### src/rtl/hack_screen_pkg.sv
// Shared screen-buffer widths, write-FIFO entry type and arbiter slot encoding.
package hack_screen_pkg;

  localparam int unsigned SCREEN_ADDR_W = 13;
  localparam int unsigned SCREEN_DATA_W = 16;
  localparam int unsigned SCREEN_WORDS  = 8192;

  typedef struct packed {
    logic [SCREEN_ADDR_W-1:0] addr;
    logic [SCREEN_DATA_W-1:0] data;
  } scr_wr_t;

  typedef enum logic [1:0] {
    SLOT_IDLE,
    SLOT_READ,
    SLOT_WRITE
  } slot_t;

endpackage

### src/rtl/screen_wr_fifo.sv
// Synchronous CPU screen-write FIFO; also exposes its storage and read pointer
// so the arbiter can search queued entries.
module screen_wr_fifo
  import hack_screen_pkg::*;
#(
  parameter  int unsigned DEPTH = 4,
  localparam int unsigned PTR_W = $clog2(DEPTH),
  localparam int unsigned LVL_W = PTR_W + 1
) (
  input  logic                  clk,
  input  logic                  reset,
  input  logic                  push,
  input  logic                  pop,
  input  scr_wr_t               wr_entry,
  output scr_wr_t               head,
  output logic                  full,
  output logic                  empty,
  output logic [LVL_W-1:0]      level,
  output scr_wr_t [DEPTH-1:0]   entries,
  output logic [PTR_W-1:0]      rd_ptr
);

  scr_wr_t [DEPTH-1:0] mem;
  logic [PTR_W-1:0]    wr_ptr;
  logic                do_push;
  logic                do_pop;

  assign full    = (level == LVL_W'(DEPTH));
  assign empty   = (level == '0);
  assign do_push = push && !full;
  assign do_pop  = pop && !empty;
  assign head    = mem[rd_ptr];
  assign entries = mem;

  // Pointers wrap naturally because DEPTH is a power of two.
  always_ff @(posedge clk) begin
    if (reset) begin
      wr_ptr <= '0;
      rd_ptr <= '0;
      level  <= '0;
    end else begin
      if (do_push) wr_ptr <= wr_ptr + PTR_W'(1);
      if (do_pop)  rd_ptr <= rd_ptr + PTR_W'(1);
      level <= level + LVL_W'(do_push) - LVL_W'(do_pop);
    end
  end

  always_ff @(posedge clk) begin
    if (do_push) mem[wr_ptr] <= wr_entry;
  end

endmodule

### src/rtl/screen_arbiter.sv
// Arbitrates the single-port screen RAM between queued CPU writes and display reads.
// Optional read-after-write forwarding from the FIFO: define SCREEN_ARB_RAW_FWD_EN.
module screen_arbiter
  import hack_screen_pkg::*;
#(
  parameter int unsigned ADDR_W     = $clog2(SCREEN_WORDS),
  parameter int unsigned DATA_W     = SCREEN_DATA_W,
  parameter int unsigned FIFO_DEPTH = 4,
  parameter int unsigned MAX_STARVE = 8
) (
  input  logic                        clk,
  input  logic                        reset,
  input  logic                        cpu_we,
  input  logic [ADDR_W-1:0]           cpu_addr,
  input  logic [DATA_W-1:0]           cpu_data,
  output logic                        cpu_stall,
  input  logic                        disp_req,
  input  logic [ADDR_W-1:0]           disp_addr,
  output logic                        disp_gnt,
  output logic                        disp_valid,
  output logic [DATA_W-1:0]           disp_data,
  output logic                        ram_en,
  output logic                        ram_we,
  output logic [ADDR_W-1:0]           ram_addr,
  output logic [DATA_W-1:0]           ram_wdata,
  input  logic [DATA_W-1:0]           ram_rdata,
  output logic                        overflow,
  output logic [$clog2(FIFO_DEPTH):0] fifo_level
);

  localparam int unsigned PTR_W    = $clog2(FIFO_DEPTH);
  localparam int unsigned LVL_W    = PTR_W + 1;
  localparam int unsigned STARVE_W = $clog2(MAX_STARVE + 1);

  slot_t                    slot;
  logic                     push;
  logic                     pop;
  logic                     fifo_full;
  logic                     fifo_empty;
  scr_wr_t                  fifo_head;
  scr_wr_t                  wr_entry;
  scr_wr_t [FIFO_DEPTH-1:0] fifo_entries;
  logic [PTR_W-1:0]         fifo_rd_ptr;
  logic [STARVE_W-1:0]      starve_cnt;
  logic [DATA_W-1:0]        data_q;
  logic [DATA_W-1:0]        rd_src;

  assign cpu_stall = fifo_full;
  assign wr_entry  = '{addr: SCREEN_ADDR_W'(cpu_addr), data: SCREEN_DATA_W'(cpu_data)};

  screen_wr_fifo #(.DEPTH(FIFO_DEPTH)) u_fifo (
    .clk      (clk),
    .reset    (reset),
    .push     (push),
    .pop      (pop),
    .wr_entry (wr_entry),
    .head     (fifo_head),
    .full     (fifo_full),
    .empty    (fifo_empty),
    .level    (fifo_level),
    .entries  (fifo_entries),
    .rd_ptr   (fifo_rd_ptr)
  );

  // Per-cycle slot choice: reads win until the queue has starved MAX_STARVE cycles.
  always_comb begin
    slot      = SLOT_IDLE;
    push      = 1'b0;
    pop       = 1'b0;
    ram_en    = 1'b0;
    ram_we    = 1'b0;
    disp_gnt  = 1'b0;
    ram_addr  = disp_addr;
    ram_wdata = DATA_W'(fifo_head.data);
    if (!reset) begin
      push = cpu_we && !fifo_full;
      if (disp_req && (fifo_empty || starve_cnt < STARVE_W'(MAX_STARVE))) begin
        slot = SLOT_READ;
      end else if (!fifo_empty) begin
        slot = SLOT_WRITE;
      end
    end
    case (slot)
      SLOT_READ: begin
        ram_en   = 1'b1;
        disp_gnt = 1'b1;
      end
      SLOT_WRITE: begin
        ram_en   = 1'b1;
        ram_we   = 1'b1;
        pop      = 1'b1;
        ram_addr = ADDR_W'(fifo_head.addr);
      end
      default: ;
    endcase
  end

  always_ff @(posedge clk) begin
    if (reset) begin
      starve_cnt <= '0;
      overflow   <= 1'b0;
      disp_valid <= 1'b0;
      data_q     <= '0;
    end else begin
      if (pop || fifo_empty) begin
        starve_cnt <= '0;
      end else if (starve_cnt < STARVE_W'(MAX_STARVE)) begin
        starve_cnt <= starve_cnt + STARVE_W'(1);
      end
      if (cpu_we && cpu_stall) overflow <= 1'b1;
      disp_valid <= disp_gnt;
      data_q     <= disp_data;
    end
  end

  // RAM data lands the cycle after grant; hold the last returned word otherwise.
  assign disp_data = disp_valid ? rd_src : data_q;

`ifdef SCREEN_ARB_RAW_FWD_EN
  logic              fwd_hit;
  logic [DATA_W-1:0] fwd_data;
  logic              fwd_hit_q;
  logic [DATA_W-1:0] fwd_data_q;
  logic [PTR_W-1:0]  fwd_idx;

  // Walk oldest to newest so the newest matching queued write wins.
  always_comb begin
    fwd_hit  = 1'b0;
    fwd_data = '0;
    fwd_idx  = '0;
    for (int unsigned i = 0; i < FIFO_DEPTH; i++) begin
      fwd_idx = fifo_rd_ptr + PTR_W'(i);
      if (LVL_W'(i) < fifo_level &&
          ADDR_W'(fifo_entries[fwd_idx].addr) == disp_addr) begin
        fwd_hit  = 1'b1;
        fwd_data = DATA_W'(fifo_entries[fwd_idx].data);
      end
    end
  end

  always_ff @(posedge clk) begin
    if (reset) begin
      fwd_hit_q  <= 1'b0;
      fwd_data_q <= '0;
    end else if (disp_gnt) begin
      fwd_hit_q  <= fwd_hit;
      fwd_data_q <= fwd_data;
    end
  end

  assign rd_src = fwd_hit_q ? fwd_data_q : ram_rdata;
`else
  logic unused_fwd;
  assign unused_fwd = ^{fifo_entries, fifo_rd_ptr};
  assign rd_src     = ram_rdata;
`endif

endmodule
### config.mk
export PLATFORM = asap7
export DESIGN_NAME = screen_arbiter
export DESIGN_NICKNAME = d
export VERILOG_FILES = /design/src/rtl/hack_screen_pkg.sv /design/src/rtl/screen_wr_fifo.sv /design/src/rtl/screen_arbiter.sv
export SDC_FILE = /design/constraint.sdc
export NUM_CORES = 1
export LEC_CHECK = 0
export ABC_AREA = 1
export BUFFER_PORTS_ARGS = -buffer_cell BUFx2_ASAP7_75t_R
export CORE_UTILIZATION = 47
export CORNER = BC
export DETAILED_ROUTE_END_ITERATION = 6
export PLACE_DENSITY = 0.8
export REMOVE_ABC_BUFFERS = 1
export SLEW_MARGIN = 20
export SYNTH_ARGS = -nofsm -noshare
export SYNTH_HDL_FRONTEND = slang
export SYNTH_HIERARCHICAL = 1
export SYNTH_MINIMUM_KEEP_SIZE = 0
export SYNTH_SLANG_ARGS = --single-unit
### constraint.sdc
# times in ps, capacitances in fF
create_clock -name clk -period 360 [get_ports clk]
set_input_delay 36 -clock clk [delete_from_list [all_inputs] [get_ports clk]]
set_output_delay 36 -clock clk [all_outputs]
set_load 1 [all_outputs]
==> results of run 1 <==
cell type report:
| type | count | area (µm²) | share of cell area, % |
|---|---|---|---|
| flip-flops and latches | 145 | 42.3 | 35.8 |
| clock inverters | 5 | 0.423 | 0.358 |
| multi-input cells | 504 | 48.3 | 40.8 |
| repair buffers | 182 | 13.7 | 11.6 |
| clock buffers | 27 | 5.07 | 4.29 |
| well taps | 106 | 3.09 | 2.62 |
| inverters | 119 | 5.29 | 4.48 |
stage by stage:
| stage | total power (µW) | instance area [µm²] | TNS [ps] |
|---|---|---|---|
| 2_1_floorplan | 1860 | 95.7 | -1175 |
| 3_3_place_gp | 2000 | 109 | 0 |
| 3_5_place_dp | 2010 | 109 | 0 |
| 4_1_cts | 2650 | 117 | 0 |
| 5_1_grt | 2720 | 118 | 0 |
| 6_report | 2640 | 118 | 0 |
worst max-delay path, stage by stage (launching register included):
cell and delay, ps:
DFFHQNx1 39, INVx1 67, AO21x1 33, AO21x1 18, NAND2x1 12, NAND3x1 10, OAI21x1 10, BUFx2 17
worst min path at each step:
stage,cells past startpoint,slack [ps],endpoint
floorplan,1,31,u_fifo/level[1]
global placement,3,46,u_fifo/entries[88]
CTS,3,0.06,u_fifo/entries[63]
detailed placement,3,47,u_fifo/entries[96]
global route,3,-0.09,data_q[12]
finish,3,1,data_q[8]
power breakdown:
group	total (µW)	internal [µW]	switching, µW
Clock	638	393	244
Sequential	1140	998	140
Combinational	865	450	415
Total	2640	1840	800
registers in the layout, summed over array words and instances (netlist names):
name            flops
disp_valid          1
u_fifo/level        3
u_fifo/wr_ptr       2
u_fifo/rd_ptr       2
data_q             16
overflow            1
u_fifo/entries    116
starve_cnt          4
layer usage:
layer / share of wire (%) / track usage, % / vias to the layer above
M5: 2.3 / 2.13 / 0
M7: 0 / 0 / -
M3: 47 / 15.7 / 311
M6: 0 / 0 / 0
M2: 44 / 20.5 / 3635
M1: - / - / 2889
M4: 7.4 / 2.63 / 48
==> flow_summary.ini, run 1 <==
[status]
status = complete, no violations

[worst_hold_path]
hold_start = ram_rdata[8]
hold_path_class = in -> reg

[finish]
final_common_cell = AO21x1
final_cell_mix = AO21x1 (185), BUFx2 (170), DFFHQNx1 (145), INVx1 (116), NAND2x1 (94)
diodes = 0
fin_util_pct = 56.6
syn2layout_area_growth_pct = 17.8
drive_above_1_share_pct = 26.2
nets = 1032
fillCellCount = 1072
instances_no_fill = 1088

[sta]
setup_ws_ps = 51.9
fmax_ghz = 3.25
worst_pin_slew_ps = 177
hold_violations = 0
finalSetupViolCount = 0
maxSlewViolCount = 0
whs_ps = 1.36
period_needed_ps = 308
fin_crit_sh_pct = 85.6
slew_headroom_pct = 44.5
fin_skew_ps = 4.64
rsz0062_at_grt = false

[worst_setup_path]
critPathRequiredTime_ps = 324
cp_max_fo = 29
worstPathArrival_ps = 272
reg2reg_depth = 10
crit_start = u_fifo/rd_ptr[0]
crit_type = reg -> out
r2r_setup_slack_ps = 71
endpoint_kind = output pin
rr_startpoint = u_fifo/level[1]
r2r-end = u_fifo/entries[29]
cp-start-kind = register
cp-endpoint = ram_addr[7]

[route]
dr_wl_m3_um = 862
drt-total-wl_um = 1850
drt-wirelength-per-cell_um = 1.70
dr_wl_m4_um = 137
drt-initial-drc-count = 127
viasPerCell = 6.33
drt.antenna.violating_nets = 0
vias = 6883
wl_m2_um = 810
drt_first_pass_iters = 4
drc = 0

[floorplanning]
dieArea_um2 = 276
std_cell_rows = 53
start_util_pct = 48.1
core_um2 = 209
ios = 116
die_h_um = 16.6
die_w_um = 16.6

[power]
leakage_uw = 0.0701
pwr_density_cell_mw_per_mm2 = 22400
vdd_drop_max_v = 0.00595

[placed_design]
routabilityCongestion = 0.522
pre_cts_ws_ps = 81.1
dp_hpwl_um = 1220
port_buffers = 115
post-place-cells = 1004

[logic_synthesis]
synth_area_um2 = 100
yosys_warnings = 33
avgSynthCellArea_um2 = 0.122
synthCells = 819

[clock_network]
htreeDepth = 4
cts_resized = 0
clk_latency_ps = 63
clkTransAtPathRegs_ps = 12
cts_max_path_buffers = 2
cts_hold_buffers = 38
cts_tree = built
cts_setup_buffers = 0
cts_root_buf = BUFx4
cts_made_buffers = 17
clock-sinks = 145

[global_routing]
gr-usage-all-layers_pct = 8.35
grt_pass1_wl_um = 3050
grt_start_max_net_pins = 59
overflow = 0
grt_pass1_vias = 6521

[job]
max-cap-violations = 0
Note: power is estimated with default switching activity, not from simulation.
==> run 2: changes to the inputs <==
--- a/config.mk
+++ b/config.mk
@@ -15,6 +15,4 @@
 export SLEW_MARGIN = 20
 export SYNTH_ARGS = -nofsm -noshare
 export SYNTH_HDL_FRONTEND = slang
-export SYNTH_HIERARCHICAL = 1
-export SYNTH_MINIMUM_KEEP_SIZE = 0
 export SYNTH_SLANG_ARGS = --single-unit
==> run 2 against run 1 <==
  * Sequential share of layout area rose by 1.5 points
  * Routed wire length down 2.3%
  * Clock skew increased by 4.7 ps
  * First-iteration DRC count shrank 11%
  * Cell area down 4.0%
  * Worst setup slack got worse by 5.6 ps
  * Largest cell class unchanged
  * Largest power group unchanged
==> flow_summary.ini, run 2 <==
[route]
viasPerCell = 6.73
drt_first_pass_iters = 4
drt-initial-drc-count = 113
drt-total-wl_um = 1810
drc = 0
drt-wirelength-per-cell_um = 1.83
vias = 6645
drt.antenna.violating_nets = 0

[worst_setup_path]
cp_max_fo = 14
cp.buffers_inverters = 2
cp-endpoint = ram_addr[5]
reg2reg_depth = 8
endpoint_kind = output pin
cp-start-kind = register
r2r-end = u_fifo.entries[65]
crit_type = reg -> out
slowest_stage = DFFHQNx1
r2r_setup_slack_ps = 106
worstPathArrival_ps = 278
worstPathCellList = NAND3x1, NAND2x1, INVx2, NAND2x2, AND2x2, AO21x1, BUFx2
critPathRequiredTime_ps = 324
cp_slowest_stage_delay_ps = 58
critical_path_depth = 7
rr_startpoint = u_fifo.level[0]
critPathTopFamily = simple AND/OR/NAND/NOR gates
crit_start = u_fifo.level[1]

[logic_synthesis]
post-synth-top-area-cell = DFFHQNx1
async_reset_ff_share_pct = 0
synth_top_area_share_pct = 43.8
yosysMostFrequentCell = NAND2x1
avgSynthCellArea_um2 = 0.134
seq_area_frac_synth_pct = 43.8
synthTopCellsByArea = DFFHQNx1 (44%), NAND2x1 (14%), AO21x1 (13%), OA21x2 (13%), AND2x2 (2.9%)
synth_cell_type_count = 26
synth_area_um2 = 96.5
synth_seq_cells = 145
yosys_warnings = 1
synth_ff_type = DFFHQNx1
synthCells = 721
synth_commonest_cells = NAND2x1 (149), AO21x1 (148), DFFHQNx1 (145), OA21x2 (121), AND2x2 (32)

[clock_network]
cts_resized = 0
clk_latency_ps = 67
cts_root_buf = BUFx4
htreeDepth = 4
cts_made_buffers = 17
cts_max_path_buffers = 2
clkTransAtPathRegs_ps = 12
clock-sinks = 145
cts_tree = built

[sta]
period_needed_ps = 314
fin_crit_sh_pct = 87.2
fin_skew_ps = 9.30
slew_headroom_pct = 36.1
fmax_ghz = 3.19
rsz0062_at_grt = false
finalSetupViolCount = 0
maxSlewViolCount = 0
setup_ws_ps = 46.2
hold_violations = 0
fin_setup_tns_ps = 0
worst_pin_slew_ps = 205

[finish]
nets = 934
syn2layout_area_growth_pct = 17.5
final_common_cell = BUFx2
fillCellCount = 978
largest_register_ffs = 116
final_cell_mix = BUFx2 (172), NAND2x1 (149), AO21x1 (148), DFFHQNx1 (145), OA21x2 (121)
drive_above_1_share_pct = 43.4
diodes = 0

[floorplanning]
start_util_pct = 48.2
core_um2 = 200
die_w_um = 16.3
dieArea_um2 = 267
ios = 116
die_h_um = 16.3
std_cell_rows = 52

[status]
status = complete, no violations

[global_routing]
grt_pass1_wl_um = 2850
grt_pass1_vias = 5991
grt_start_max_net_pins = 48
gr-usage-all-layers_pct = 8.22
overflow = 0

[power]
leakage_uw = 0.0737
p_total_uw = 2520
vdd_drop_max_v = 0.00636
pwr_density_cell_mw_per_mm2 = 22200

[placed_design]
port_buffers = 115
routabilityCongestion = 0.549
pre_cts_ws_ps = 95.3
dp_hpwl_um = 1190

[job]
max-cap-violations = 0

[worst_hold_path]
hold_start = cpu_addr[4]
hold_path_class = in -> reg
==> run 2: worst min path at each step <==
stage                     cells past startpoint             endpoint  slack [ps]
after detailed placement                      2   u_fifo.entries[87]          44
after global placement                        2    u_fifo.entries[7]          44
after CTS                                     3           data_q[12]         0.5
final                                         3  u_fifo.entries[107]         0.2
after floorplan                               1      u_fifo.level[0]          31
after global routing                          3  u_fifo.entries[107]         0.8
==> run 2: worst register-to-register path, stage delays in order, from the launching register on <==
cell	delay, ps
DFFHQNx1	58
NAND2x2	20
OR2x2	21
NAND2x2	12
INVx4	15
NAND2x2	31
BUFx6f	35
NAND2x1	31
OA21x2	17
==> run 2: per-stage QoR <==
stage	utilization [%]	cells	hold slack, ps	instance area, µm²
floorplan	-	670	30.7	90.7
global placement	51.7	901	43.9	103
detailed placement	51.7	901	44.1	103
CTS	55.9	966	0.457	112
global route	56.7	988	0.838	113
finish	56.7	988	0.177	113
==> run 2: cell type report <==
cell class	instances	area, µm²	share of cell area [%]
timing repair buffer	182	13.7	12.1
tap	104	3.03	2.67
clock inverter	8	0.700	0.617
inverter	17	0.831	0.732
sequential	145	42.3	37.3
multi-input combinational	508	47.6	41.9
clock buffer	24	5.29	4.66
==> run 2: power breakdown <==
| part | switching, µW | internal, µW | total, µW |
|---|---|---|---|
| sequential | 129 | 924 | 1050 |
| combinational | 308 | 469 | 778 |
| clock | 258 | 432 | 690 |
| total | 695 | 1830 | 2520 |
==> run 2: logic make-up after synthesis <==
kind of cell,Yosys count,synth area share [%]
AOI/OAI and AO/OA,279,27.5
and+or+nand+nor,226,21.2
DFF,145,43.8
buffers and inverters,68,6.92
xor gates and xnor gates,2,0.332
adders and majority gates,1,0.211
==> run 2: what timing repair did <==
| action | 4_1_cts | 5_1_grt |
|---|---|---|
| setup endpoints to repair | 0 | 0 |
| setup buffers | 0 | 0 |
| endpoints found under the hold margin | 121 | 33 |
| hold buffers | 33 | 22 |
==> run 2: routing by layer <==
layer,global-route usage [%],up-vias,wire (µm)
M4,3.32,47,201
M3,14.7,347,811
M5,2.06,0,48
M2,20.4,3556,749
M7,0,-,0
M6,0,0,0
M1,-,2695,-
==> run 3: changes to the inputs <==
--- a/config.mk
+++ b/config.mk
@@ -7,6 +7,7 @@
 export LEC_CHECK = 0
 export ABC_AREA = 1
 export BUFFER_PORTS_ARGS = -buffer_cell BUFx2_ASAP7_75t_R
+export CORE_MARGIN = 2
 export CORE_UTILIZATION = 47
 export CORNER = BC
 export DETAILED_ROUTE_END_ITERATION = 6
==> constraint.sdc (replaced) <==
# times in ps, capacitances in fF
create_clock -name clk -period 300 [get_ports clk]
set_input_delay 30 -clock clk [delete_from_list [all_inputs] [get_ports clk]]
set_output_delay 30 -clock clk [all_outputs]
set_load 1 [all_outputs]
==> run 3 against run 2 <==
  * Clock power grew 24%
  * Routed wire length grew 7.3%
  * Critical path type unchanged
  * Total power grew 22%
  * Largest power group unchanged
  * Highest routed layer unchanged
==> flow_summary.ini, run 3 (synthesis results as in run 2) <==
[finish]
finish.instance_area_um2 = 116
diodes = 0
syn2layout_area_growth_pct = 20.4
final_cell_mix = BUFx2 (196), NAND2x1 (149), AO21x1 (148), DFFHQNx1 (143), OA21x2 (121)
final_common_cell = BUFx2
drive_above_1_share_pct = 45.5
fin_util_pct = 58.1
largest_register_ffs = 116
fillCellCount = 999
nets = 965

[global_routing]
overflow = 0
grt_start_max_net_pins = 48
gr-usage-all-layers_pct = 6.93
grt_pass1_vias = 6269
grt_pass1_wl_um = 3090

[worst_setup_path]
worstPathArrival_ps = 258
cp-start-kind = register
endpoint_kind = output pin
critPathRequiredTime_ps = 270
cp_max_fo = 14
crit_type = reg -> out

[sta]
slew_headroom_pct = 58.0
setup_ws_ps = 12.0
worst_pin_slew_ps = 134
finalSetupViolCount = 0
fmax_ghz = 3.47
fin_skew_ps = 3.59
rsz0062_at_grt = false
hold_violations = 0
whs_ps = 3.90
maxSlewViolCount = 0
period_needed_ps = 288
fin_crit_sh_pct = 96.0

[floorplanning]
std_cell_rows = 52
core_um2 = 200
ios = 116
die_w_um = 18.3
dieArea_um2 = 336
start_util_pct = 48.2
die_h_um = 18.3

[placed_design]
pre_cts_ws_ps = 67.8
port_buffers = 115
dp_hpwl_um = 1270
post_dp_cell_area_um2 = 104
routabilityCongestion = 0.528

[route]
drc = 0
drt-total-wl_um = 1940
drt-wirelength-per-cell_um = 1.91
drt.antenna.violating_nets = 0
drt_first_pass_iters = 4
vias = 6740
drt-initial-drc-count = 98
viasPerCell = 6.62

[power]
p_comb_share_pct = 31.0
vdd_drop_max_v = 0.00863
p_clk_share_pct = 27.9
switching_share_pct = 27.2
leakage_uw = 0.0762
net-switching-power_uw = 836
seqPwrFrac_pct = 41.1
p_total_uw = 3070
pwr_density_cell_mw_per_mm2 = 26400
intPower_uw = 2230

[clock_network]
cts_root_buf = BUFx4
clkTransAtPathRegs_ps = 12
cts_made_buffers = 17
htreeDepth = 4
cts_max_path_buffers = 2
cts_tree = built
clk_latency_ps = 61
clock-sinks = 145

[worst_hold_path]
hold_path_class = in -> reg

[status]
status = complete, no violations

[job]
max-cap-violations = 0
## run 3: cell types whose count changed in the layout (fill, tap and decap cells not counted), sizes merged
cell,delta
BUF,+32
INV,-2
## run 3: timing repair
action,CTS,global route
resized for setup,0,2
setup buffers,0,3
hold buffers,79,1
endpoints found under the hold margin,138,4
endpoints found under the setup margin,0,13
## run 3: final timing paths
kind	start	endpoint	slack, ps	cells past startpoint
min reg2reg	u_fifo.entries[106]	u_fifo.entries[106]	45	2
min	reset	u_fifo.rd_ptr[0]	4	4
max	u_fifo.level[0]	ram_addr[2]	12	7
max reg2reg	u_fifo.level[0]	u_fifo.entries[85]	65	8
## run 3: final cells by class
| class | count | area (µm²) | share of cell area [%] |
|---|---|---|---|
| inverter | 17 | 0.831 | 0.715 |
| timing repair buffer | 213 | 16.2 | 13.9 |
| clock inverter | 6 | 0.598 | 0.514 |
| clock buffer | 25 | 5.66 | 4.87 |
| tap | 104 | 3.03 | 2.61 |
| multi-input combinational | 508 | 47.6 | 40.9 |
| sequential | 145 | 42.3 | 36.4 |
## run 3: critical path: stages, from the launching register on
cell and delay (ps):
DFFHQNx2 55, NAND3x1 25, NAND2x1 21, INVx2 17
NAND2x2 21, AND2x2 24, AO21x1 16, BUFx2 14
## run 3: metal layers
| metal | global-route usage, % | up-vias | routed length [µm] |
|---|---|---|---|
| M1 | - | 2756 | - |
| M4 | 2.92 | 53 | 161 |
| M2 | 16.2 | 3636 | 841 |
| M7 | 0 | - | 0 |
| M5 | 1.54 | 0 | 48 |
| M3 | 13.2 | 295 | 891 |
| M6 | 0 | 0 | 0 |
## run 3: stage by stage
| step | std cells | TNS, ps |
|---|---|---|
| 5_1_grt | 1018 | 0 |
| 6_report | 1018 | 0 |
| 2_1_floorplan | 670 | -1093 |
| 3_3_place_gp | 904 | 0 |
| 4_1_cts | 1014 | 0 |
| 3_5_place_dp | 904 | 0 |
## run 3: power groups by stage
stage | clock network, µW | registers (µW) | logic, µW
finish | 856 | 1260 | 952
global route | 884 | 1270 | 1000
CTS | 861 | 1260 | 951
detailed placement | 0 | 1290 | 922
global placement | 0 | 1290 | 917
floorplan | 0 | 1280 | 741
